$ cat src/rtl/vga_rx_pkg.sv
// Shared types and constants for the VGA receive-side sync decoder.
package vga_rx_pkg;

    typedef enum logic [1:0] {
        S_SEARCH  = 2'd0,
        S_MEASURE = 2'd1,
        S_LOCKED  = 2'd2
    } rx_state_e;

    // Nominal 640x480@60 timing.
    localparam int unsigned DEF_H_SYNC_CYC   = 96;
    localparam int unsigned DEF_H_SYNC_BACK  = 48;
    localparam int unsigned DEF_H_SYNC_ACT   = 640;
    localparam int unsigned DEF_H_SYNC_TOTAL = 800;
    localparam int unsigned DEF_V_SYNC_CYC   = 2;
    localparam int unsigned DEF_V_SYNC_BACK  = 33;
    localparam int unsigned DEF_V_SYNC_ACT   = 480;
    localparam int unsigned DEF_V_SYNC_TOTAL = 525;
    localparam int unsigned DEF_LOCK_FRAMES  = 2;

    localparam logic [15:0] CRC16_POLY = 16'h1021;
    localparam logic [15:0] CRC16_INIT = 16'hFFFF;

    function automatic logic [9:0] sat_inc10(input logic [9:0] v);
        return (v == 10'h3FF) ? v : v + 10'd1;
    endfunction

endpackage

$ cat src/rtl/vga_crc16_24.sv
// One combinational CRC-16-CCITT step over a 24-bit word, MSB first.
module vga_crc16_24
    import vga_rx_pkg::*;
(
    input  logic [15:0] crc_i,
    input  logic [23:0] data_i,
    output logic [15:0] crc_o
);
    always_comb begin
        logic fb;
        crc_o = crc_i;
        fb    = 1'b0;
        for (int i = 23; i >= 0; i--) begin
            fb    = crc_o[15] ^ data_i[i];
            crc_o = {crc_o[14:0], 1'b0} ^ (fb ? CRC16_POLY : 16'h0000);
        end
    end
endmodule

$ cat src/rtl/vga_sync_decoder.sv
// VGA receive-side decoder: recovers coordinates, measures line/frame timing and tracks lock.
// Define VGA_FRAME_CRC_EN to build the per-frame CRC-16 over active pixels.
module vga_sync_decoder
    import vga_rx_pkg::*;
#(
    parameter int unsigned H_SYNC_CYC   = DEF_H_SYNC_CYC,
    parameter int unsigned H_SYNC_BACK  = DEF_H_SYNC_BACK,
    parameter int unsigned H_SYNC_ACT   = DEF_H_SYNC_ACT,
    parameter int unsigned H_SYNC_TOTAL = DEF_H_SYNC_TOTAL,
    parameter int unsigned V_SYNC_CYC   = DEF_V_SYNC_CYC,
    parameter int unsigned V_SYNC_BACK  = DEF_V_SYNC_BACK,
    parameter int unsigned V_SYNC_ACT   = DEF_V_SYNC_ACT,
    parameter int unsigned V_SYNC_TOTAL = DEF_V_SYNC_TOTAL,
    parameter int unsigned LOCK_FRAMES  = DEF_LOCK_FRAMES
) (
    input  logic        Clock,
    input  logic        Reset,
    input  logic        iVGA_H_SYNC,
    input  logic        iVGA_V_SYNC,
    input  logic [9:0]  iVGA_R,
    input  logic [9:0]  iVGA_G,
    input  logic [9:0]  iVGA_B,
    output logic [9:0]  oCoord_X,
    output logic [9:0]  oCoord_Y,
    output logic        oPixel_Valid,
    output logic [9:0]  oRed,
    output logic [9:0]  oGreen,
    output logic [9:0]  oBlue,
    output logic        oFrame_Start,
    output logic        oLocked,
    output logic [9:0]  oLine_Len,
    output logic [7:0]  oErr_Count,
    output logic [15:0] oFrame_CRC
);
    localparam logic [10:0] H_START = 11'(H_SYNC_CYC + H_SYNC_BACK);
    localparam logic [10:0] H_END   = 11'(H_SYNC_CYC + H_SYNC_BACK + H_SYNC_ACT);
    localparam logic [10:0] V_START = 11'(V_SYNC_CYC + V_SYNC_BACK);
    localparam logic [10:0] V_END   = 11'(V_SYNC_CYC + V_SYNC_BACK + V_SYNC_ACT);
    localparam logic [9:0]  H_OFS   = 10'(H_SYNC_CYC + H_SYNC_BACK);
    localparam logic [9:0]  V_OFS   = 10'(V_SYNC_CYC + V_SYNC_BACK);
    localparam logic [10:0] H_TOTAL = 11'(H_SYNC_TOTAL);
    localparam logic [10:0] V_TOTAL = 11'(V_SYNC_TOTAL);
    localparam logic [3:0]  LOCK_N  = 4'(LOCK_FRAMES);

    logic        hs_q, hs_dly_q, vs_q, vs_smp_q;
    logic [9:0]  r_q, g_q, b_q;
    logic [9:0]  hcnt_q, hcnt_d, vcnt_q, vcnt_d, line_len, line_len_q;
    logic        hs_fall, vs_fall, line_bad, frame_ok, vs_missing, mismatch;
    logic        active, pix_on;
    rx_state_e   state_q, state_d;
    logic [3:0]  good_q, good_d;
    logic [7:0]  err_q, err_d;
    logic        pix_valid_q;
    logic [9:0]  x_q, y_q, red_q, green_q, blue_q;

    always_ff @(posedge Clock or posedge Reset) begin
        if (Reset) begin
            hs_q     <= 1'b0;
            hs_dly_q <= 1'b0;
            vs_q     <= 1'b0;
            r_q      <= '0;
            g_q      <= '0;
            b_q      <= '0;
        end else begin
            hs_q     <= iVGA_H_SYNC;
            hs_dly_q <= hs_q;
            vs_q     <= iVGA_V_SYNC;
            r_q      <= iVGA_R;
            g_q      <= iVGA_G;
            b_q      <= iVGA_B;
        end
    end

    // The counters as seen in the current cycle; the _q copies hold the previous cycle.
    assign hs_fall  = hs_dly_q & ~hs_q;
    assign vs_fall  = hs_fall & vs_smp_q & ~vs_q;
    assign hcnt_d   = hs_fall ? 10'd0 : sat_inc10(hcnt_q);
    assign vcnt_d   = vs_fall ? 10'd0 : (hs_fall ? sat_inc10(vcnt_q) : vcnt_q);
    assign line_len = sat_inc10(hcnt_q);

    assign line_bad   = ({1'b0, line_len} != H_TOTAL);
    assign frame_ok   = (({1'b0, vcnt_q} + 11'd1) == V_TOTAL);
    assign vs_missing = ~vs_fall & frame_ok;
    assign mismatch   = hs_fall & (line_bad | (vs_fall & ~frame_ok) | vs_missing);

    always_ff @(posedge Clock or posedge Reset) begin
        if (Reset) begin
            hcnt_q     <= '0;
            vcnt_q     <= '0;
            vs_smp_q   <= 1'b0;
            line_len_q <= '0;
        end else begin
            hcnt_q <= hcnt_d;
            vcnt_q <= vcnt_d;
            if (hs_fall) begin
                vs_smp_q   <= vs_q;
                line_len_q <= line_len;
            end
        end
    end

    always_comb begin
        state_d = state_q;
        good_d  = good_q;
        err_d   = err_q;
        case (state_q)
            S_SEARCH: begin
                if (vs_fall) begin
                    state_d = S_MEASURE;
                    good_d  = 4'd0;
                end
            end
            S_MEASURE: begin
                if (mismatch) begin
                    state_d = S_SEARCH;
                end else if (vs_fall) begin
                    good_d = good_q + 4'd1;
                    if (good_d == LOCK_N) state_d = S_LOCKED;
                end
            end
            S_LOCKED: begin
                if (mismatch) begin
                    state_d = S_SEARCH;
                    if (err_q != 8'hFF) err_d = err_q + 8'd1;
                end
            end
            default: state_d = S_SEARCH;
        endcase
    end

    always_ff @(posedge Clock or posedge Reset) begin
        if (Reset) begin
            state_q <= S_SEARCH;
            good_q  <= '0;
            err_q   <= '0;
        end else begin
            state_q <= state_d;
            good_q  <= good_d;
            err_q   <= err_d;
        end
    end

    assign active = ({1'b0, hcnt_d} >= H_START) && ({1'b0, hcnt_d} < H_END) &&
                    ({1'b0, vcnt_d} >= V_START) && ({1'b0, vcnt_d} < V_END);
    assign pix_on = active & oLocked;

    always_ff @(posedge Clock or posedge Reset) begin
        if (Reset) begin
            pix_valid_q <= 1'b0;
            x_q         <= '0;
            y_q         <= '0;
            red_q       <= '0;
            green_q     <= '0;
            blue_q      <= '0;
        end else begin
            pix_valid_q <= pix_on;
            x_q         <= pix_on ? hcnt_d - H_OFS : 10'd0;
            y_q         <= pix_on ? vcnt_d - V_OFS : 10'd0;
            red_q       <= pix_on ? r_q : 10'd0;
            green_q     <= pix_on ? g_q : 10'd0;
            blue_q      <= pix_on ? b_q : 10'd0;
        end
    end

    assign oPixel_Valid = pix_valid_q;
    assign oCoord_X     = x_q;
    assign oCoord_Y     = y_q;
    assign oRed         = red_q;
    assign oGreen       = green_q;
    assign oBlue        = blue_q;
    assign oFrame_Start = vs_fall;
    assign oLocked      = (state_q == S_LOCKED);
    assign oLine_Len    = line_len_q;
    assign oErr_Count   = err_q;

`ifdef VGA_FRAME_CRC_EN
    logic [15:0] crc_q, crc_step, frame_crc_q;

    vga_crc16_24 u_crc (
        .crc_i  (crc_q),
        .data_i ({red_q[9:2], green_q[9:2], blue_q[9:2]}),
        .crc_o  (crc_step)
    );

    always_ff @(posedge Clock or posedge Reset) begin
        if (Reset) begin
            crc_q       <= CRC16_INIT;
            frame_crc_q <= '0;
        end else if (vs_fall) begin
            frame_crc_q <= crc_q;
            crc_q       <= CRC16_INIT;
        end else if (pix_valid_q) begin
            crc_q <= crc_step;
        end
    end

    assign oFrame_CRC = frame_crc_q;
`else
    assign oFrame_CRC = 16'h0000;
`endif

endmodule

$ cat config.mk
export PLATFORM = ihp-sg13g2
export DESIGN_NAME = vga_sync_decoder
export DESIGN_NICKNAME = d
export VERILOG_FILES = /design/src/rtl/vga_rx_pkg.sv /design/src/rtl/vga_crc16_24.sv /design/src/rtl/vga_sync_decoder.sv
export SDC_FILE = /design/constraint.sdc
export NUM_CORES = 1
export LEC_CHECK = 0
export BUFFER_PORTS_ARGS = -buffer_cell sg13g2_buf_2
export CAP_MARGIN = 30
export CORE_UTILIZATION = 50
export CTS_BUF_LIST = sg13g2_buf_4
export DETAILED_ROUTE_END_ITERATION = 8
export PLACE_DENSITY = 0.76
export REMOVE_ABC_BUFFERS = 1
export SLEW_MARGIN = 20
export SYNTH_ARGS = -nofsm -noshare
export SYNTH_HDL_FRONTEND = slang
export SYNTH_SLANG_ARGS = --single-unit
$ cat constraint.sdc
create_clock -name Clock -period 6.7 [get_ports Clock]
set_input_delay 0.67 -clock Clock [delete_from_list [all_inputs] [get_ports Clock]]
set_output_delay 0.67 -clock Clock [all_outputs]
set_load 0.05 [all_outputs]
; ---- Yosys cells after proc, flatten, opt, wreduce, memory -nomap -nowiden
; Index checks and enable logic that the tools add are counted.
; W data, S select, Z words.
[totals]
word_cells = 85
ff_bits = 129
output_inout_bits = 87
[op_classes]
n_mux = 20
n_eq_ne = 14
add_sub_neg = 7
n_reduce_logical = 8
bitwise_logic = 13
order_cmp = 4
[op_table]
columns = op, n
row1 = $mux W10, 10
row2 = $add A10 B1 Y10 const B, 2
row3 = $eq A10 B10 Y1 const B, 2
row4 = $lt A10 B10 Y1 const B, 2
row5 = $mux W4, 3
row6 = $add A10 B1 Y11 const B, 1
row7 = $eq A11 B10 Y1 const B, 1
row8 = $ge A10 B6 Y1 const B, 1
row9 = $ge A10 B8 Y1 const B, 1
row10 = $mux W2, 5
row11 = $ne A10 B10 Y1 const B, 1
row12 = $sub A10 B6 Y10 const B, 1
row13 = $sub A10 B8 Y10 const B, 1
row14 = $add A8 B1 Y8 const B, 1
row15 = $ne A8 B8 Y1 const B, 1
row16 = $pmux W4 S2, 1
row17 = $reduce_and A4 Y1, 2
row18 = $and A1 B1 Y1, 7
row19 = $ne A2 B2 Y1 const B, 3
row20 = $ne A3 B3 Y1 const B, 2
row21 = $pmux W2 S3, 1
row22 = $add A4 B1 Y4 const B, 1
row23 = $eq A4 B2 Y1 const B, 1
row24 = $not A1 Y1, 4
row25 = other kinds (8), 11

; ---- Logic depth before layout (Yosys ltp)
[logic_depth]
ltp_word = 10
ltp_mapped = 10

; ---- Worst setup path before layout
; OpenSTA, ideal clock, no wires.
[synth_timing]
path_kind = flip-flop to flip-flop
startpoint = register vs_smp_q
endpoint = register y_q[3], in the netlist oCoord_Y[3]
path_slack_ps = 5139
required_ps = 6569
path_buffers = 2
stages_incl_launch_ff = 11
period_less_slack_ps = 1561
arrival_ps = 1431
setup_time_ps = 131
path_cell_list = dfrbpq_1 > nor2b_2 > nand2_1 > inv_1 > a221oi_1 > a21oi_1 > and4_1 > nor3_2 > buf_4 > buf_4 > nor3_1
[synth_via]
elab_chain_len = 8
elab_cells_between_ends = 10
cone_classes = add/sub: 1 / order compare: 2 / mux: 2 / bitwise: 3 / reduce/logical: 2
[synth_lines]
columns = item, line
row1 = from (decl), vga_sync_decoder.sv:45  ; logic hs_q, hs_dly_q, vs_q, vs_smp_q;
row2 = from (signal assigned), vga_sync_decoder.sv:96  ; vs_smp_q <= vs_q;
row3 = $and A1 B1 Y1 (*) (2 in a row), vga_sync_decoder.sv:76  ; assign vs_fall = hs_fall & vs_smp_q & ~vs_q;
row4 = net oFrame_Start, vga_sync_decoder.sv:29  ; output logic oFrame_Start,
row5 = $mux W10 (*), vga_sync_decoder.sv:78  ; assign vcnt_d = vs_fall ? 10'd0 : (hs_fall ? sat_inc10(vcnt_q) : vcnt_q);
row6 = $ge A10 B6 Y1, vga_sync_decoder.sv:144  ; ({1'b0, vcnt_d} >= V_START) && ({1'b0, vcnt_d} < V_END);
row7 = $logic_and A1 B1 Y1, vga_sync_decoder.sv:143  ; assign active = ({1'b0, hcnt_d} >= H_START) && ({1'b0, hcnt_d} < H_END) &&
row8 = $logic_and A1 B1 Y1, vga_sync_decoder.sv:144
row9 = $and A1 B1 Y1, vga_sync_decoder.sv:145  ; assign pix_on = active & oLocked;
row10 = $mux W10 (*), vga_sync_decoder.sv:158  ; y_q <= pix_on ? vcnt_d - V_OFS : 10'd0;
row11 = to (signal assigned), vga_sync_decoder.sv:158
row12 = to (decl), vga_sync_decoder.sv:54  ; logic [9:0] x_q, y_q, red_q, green_q, blue_q;
; Mark *: on every way through the listed nets, which the timed path passes. The rest lies on a longest branch.
; A chain may end at the register's enable or synchronous reset.

; ---- Worst setup path in the final report
[layout_timing]
startpoint = register vcnt_q[0]
endpoint = register green_q[3], in the netlist oGreen[3]
[layout_via]
elab_chain_len = 9
elab_cells_between_ends = 11
cone_classes = add/sub: 1 / order compare: 2 / eq/ne: 1 / mux: 4 / bitwise: 1 / reduce/logical: 2
[layout_lines]
columns = item, line
row1 = from (decl), vga_sync_decoder.sv:47  ; logic [9:0] hcnt_q, hcnt_d, vcnt_q, vcnt_d, line_len, line_len_q;
row2 = from (signal assigned), vga_sync_decoder.sv:94  ; vcnt_q <= vcnt_d;
row3 = $add A10 B1 Y10 or $eq A10 B10 Y1 (tied branches), vga_rx_pkg.sv:25  ; return (v == 10'h3FF) ? v : v + 10'd1;
row4 = $mux W10 (*), vga_rx_pkg.sv:25
row5 = $mux W10 (*) (2 in a row), vga_sync_decoder.sv:78
row6 = net vcnt_d[9], vga_sync_decoder.sv:47
row7 = $ge A10 B6 Y1, vga_sync_decoder.sv:144
row8 = $logic_and A1 B1 Y1, vga_sync_decoder.sv:143
row9 = $logic_and A1 B1 Y1 (*), vga_sync_decoder.sv:144
row10 = $and A1 B1 Y1 (*), vga_sync_decoder.sv:145
row11 = $mux W10 (*), vga_sync_decoder.sv:160  ; green_q <= pix_on ? g_q : 10'd0;
row12 = to (signal assigned), vga_sync_decoder.sv:160
row13 = to (decl), vga_sync_decoder.sv:54
; Marked as above.

==> reports/results.txt <==
Synth cell count leaders = dfrbpq_1, nor3_1, inv_1
Failing checks = max-fanout violations
TritonRoute pass-1 iters = 4
Area Overhead vs Synth = 17.9%
FMAX = 383 MHz
First-pass GRT wire length = 27800 µm
Slew Limit Fails = 0
GRT Residual Overflow = 0
GP Congestion = 0.576
Share of the synthesized area in the top cell type = 64.2%
DRT Metal2 WL = 8980 µm
Final Cycle Share = 39.0%
Std-Cell Rows = 36
Max transition margin = 84.1%
DPL Wire Length = 13100 µm
Synth top area cells = dfrbpq_1, nor3_1, inv_1
Worst Path Max Fanout = 8
Post-CTS Resized = 0
Final cell utilization of the core = 60.8%
# setup viols final = 0
Register bit count reported by yosys = 128
Gr usage total = 7.94%
Synth unique cells = 35
Top FF cell, synth = dfrbpq_1
Reg2reg setup slack = 4.09 ns
Vias in the first global route = 4185
Critical Path Max Stage Delay = 0.34 ns
Startpoint types = flip-flop
Die area = 0.0305 mm²
Minimum clock period = 2.61 ns
Hold Vio Cnt, Final = 0
Post-synthesis xor/xnor area fraction = 2.23%
Inst Count DP = 629
Worst Slack Setup Final = 4.09 ns
Metal3 routed WL = 8010 µm
Path type of the worst min-delay path = flip-flop to flip-flop
R2R depth = 12
Critical Path RT = 6.96 ns
Initial antenna violation count = 0
Cell mode on critical path = buf_1
Post-synthesis mux area share = 1.69%
CTS hold repair buffers = 0
Avg Cell Area, Syn = 19.3 µm²
Setup CP Type = flip-flop to flip-flop
HP Start = hs_q$_DFF_PP0_
Core Region = 0.0189 mm²
Postcts setup bufs = 0
Root Driver = buf_4
Status = complete, but fails checks
Vias = 4014
Cell Count, Final, Fillers Out = 678
Pleak = 532 nW
Combinational family with the most area after synthesis = simple AND/OR/NAND/NOR gates
Max_cap viols = 0
Worst flop-to-flop path endpoint = oGreen[3]$_DFF_PP0_
Multi-input gate area = 0.00289 mm²
RSZ-0062 raised after global routing = false
Worst-skew pair later-pin latency = 0.38 ns
IO buf count = 103
Clk sinks = 128
Post-Syn Area = 0.00976 mm²
# Taps = 0
Simple-Gate Fraction of Synth Area = 19.5%
Pwr/cell area = 146 mW/mm²
Layout Skew = 0.0159 ns
TritonCTS buffer count = 49
Chip Height = 175 µm
Vias per std cell = 5.92
Reg area = 0.00627 mm²
Ports = 121
DR WL Metal4 = 487 µm
Reg-to-reg startpoint = vcnt_q[0]$_DFF_PP0_
Pins over their fanout limit = 1
Die width = 175 µm
Seq/Total Area, Yosys = 64.2%
CTS tree = done
Syn. warnings = 1
Number of DRC markers in iteration 0 = 204
CP Data Arrival Time = 2.87 ns
Hold EP = hs_dly_q$_DFF_PP0_
CP Capture Type = flip-flop
Antenna Nets Post-Route = 0
Starting density of the core = 51.5%
Total Nets Final = 714
Max rail drop VDD = 1.46 mV
Worst-path clk slew = 0.03 ns
Fill count = 945
H-tree depth = 5
Wire per inst = 25.8 µm
Compound-Gate Fraction of Synth Area = 6.15%
Cell at the slowest stage of the critical path = nand4_1
Setup_tns = 0 ns
Largest net degree at the start of global routing = 17
Crit-path cells = buf_1, nand4_1, nor4_1, a21o_1, and2_1, a21oi_1, nor3_2, buf_1, buf_1, buf_1, buf_1, nor3_1
DP Worst Slack = 4.15 ns
DRC errors left = 0
Syn Inst Count = 505
Most frequent cell after synthesis = dfrbpq_1
CTS max path bufs = 3
Top Metal Used = Metal4
Layout cell share with drive strength beyond 1 = 23.9%
N_diodes = 0
WHS = 0.221 ns
Worst-Margin Slew = 0.400 ns
Worst hold path depth = 0
Post-Route WL = 17500 µm
Cell accounting for the most synthesized area = dfrbpq_1
==> how the worst max path moves through the flow <==
| stage | end | from | cells after the start |
|---|---|---|---|
| 6_report | oGreen[3]$_DFF_PP0_ | vcnt_q[0]$_DFF_PP0_ | 12 |
| 5_1_grt | oGreen[3]$_DFF_PP0_ | vcnt_q[0]$_DFF_PP0_ | 12 |
| 4_1_cts | oGreen[3]$_DFF_PP0_ | vcnt_q[0]$_DFF_PP0_ | 12 |
| 3_5_place_dp | oBlue[2]$_DFF_PP0_ | vcnt_q[0]$_DFF_PP0_ | 12 |
| 3_3_place_gp | oBlue[1]$_DFF_PP0_ | hs_dly_q$_DFF_PP0_ | 13 |
| 2_1_floorplan | b_q[0]$_DFF_PP0_ | Reset | 1 |
==> sequential cells by signal, indices dropped and copies added, names as in the netlist <==
signal,cells
oCoord_X,10
oCoord_Y,9
vs_smp_q,1
vcnt_q,10
oPixel_Valid,1
hcnt_q,10
oLine_Len,10
oBlue,10
vs_q,1
b_q,10
oErr_Count,8
oGreen,10
r_q,10
hs_q,1
good_q,4
oRed,10
hs_dly_q,1
g_q,10
state_q,2
==> metrics by stage <==
stage	power [mW]	area [µm²]
global route	1.74	11500
finish	1.68	11500
CTS	1.69	11500
detailed placement	1.23	10800
global placement	1.22	10800
floorplan	1.19	9530
==> placed cells by master, fill, tap and decap left out, types with 17 or more instances in the layout <==
cell | synthesis | layout
buf_1 | 29 | 46
inv_1 | 46 | 46
buf_4 | 5 | 49
nand2_1 | 27 | 27
tielo | 1 | 17
nor3_1 | 51 | 51
a21oi_1 | 17 | 17
buf_2 | 7 | 103
nor2_1 | 33 | 33
dfrbpq_1 | 128 | 128
o21ai_1 | 26 | 26
nand3_1 | 18 | 18
==> kinds of logic (layout without fill, tap and decap cells) <==
| kind of cell | Yosys count | in the layout |
|---|---|---|
| other | 1 | 17 |
| and+or+nand+nor | 206 | 206 |
| buffers and inverters | 87 | 244 |
| DFF | 128 | 128 |
| AOI/OAI and AO/OA | 59 | 59 |
| muxes | 9 | 9 |
| xor gates and xnor gates | 15 | 15 |
==> worst max-delay path: cells and delay by family (launching register included) <==
kind	cells	cell delay, ns
simple gates	5	1.09
buf+inv	5	0.91
flops	1	0.25
compound gates	2	0.25
==> cell type report <==
class | count | area share (%)
Tie cell | 17 | 1.07
Timing Repair Buffer | 149 | 11.0
Multi-Input combinational cell | 289 | 25.1
Inverter | 46 | 2.18
Clock buffer | 49 | 6.18
Sequential cell | 128 | 54.5
==> routing by layer <==
metal   track usage [%]  up-vias
Metal2             19.5     1785
Metal3             12.9      103
Metal1                -     2126
Metal4            0.104        0
Metal5                0        -
==> power by group <==
group	internal, mW	switching [mW]
Combinational	0.0430	0.0860
Clock	0.266	0.195
Sequential	1.07	0.0198
(Power assumes the default switching activity.)
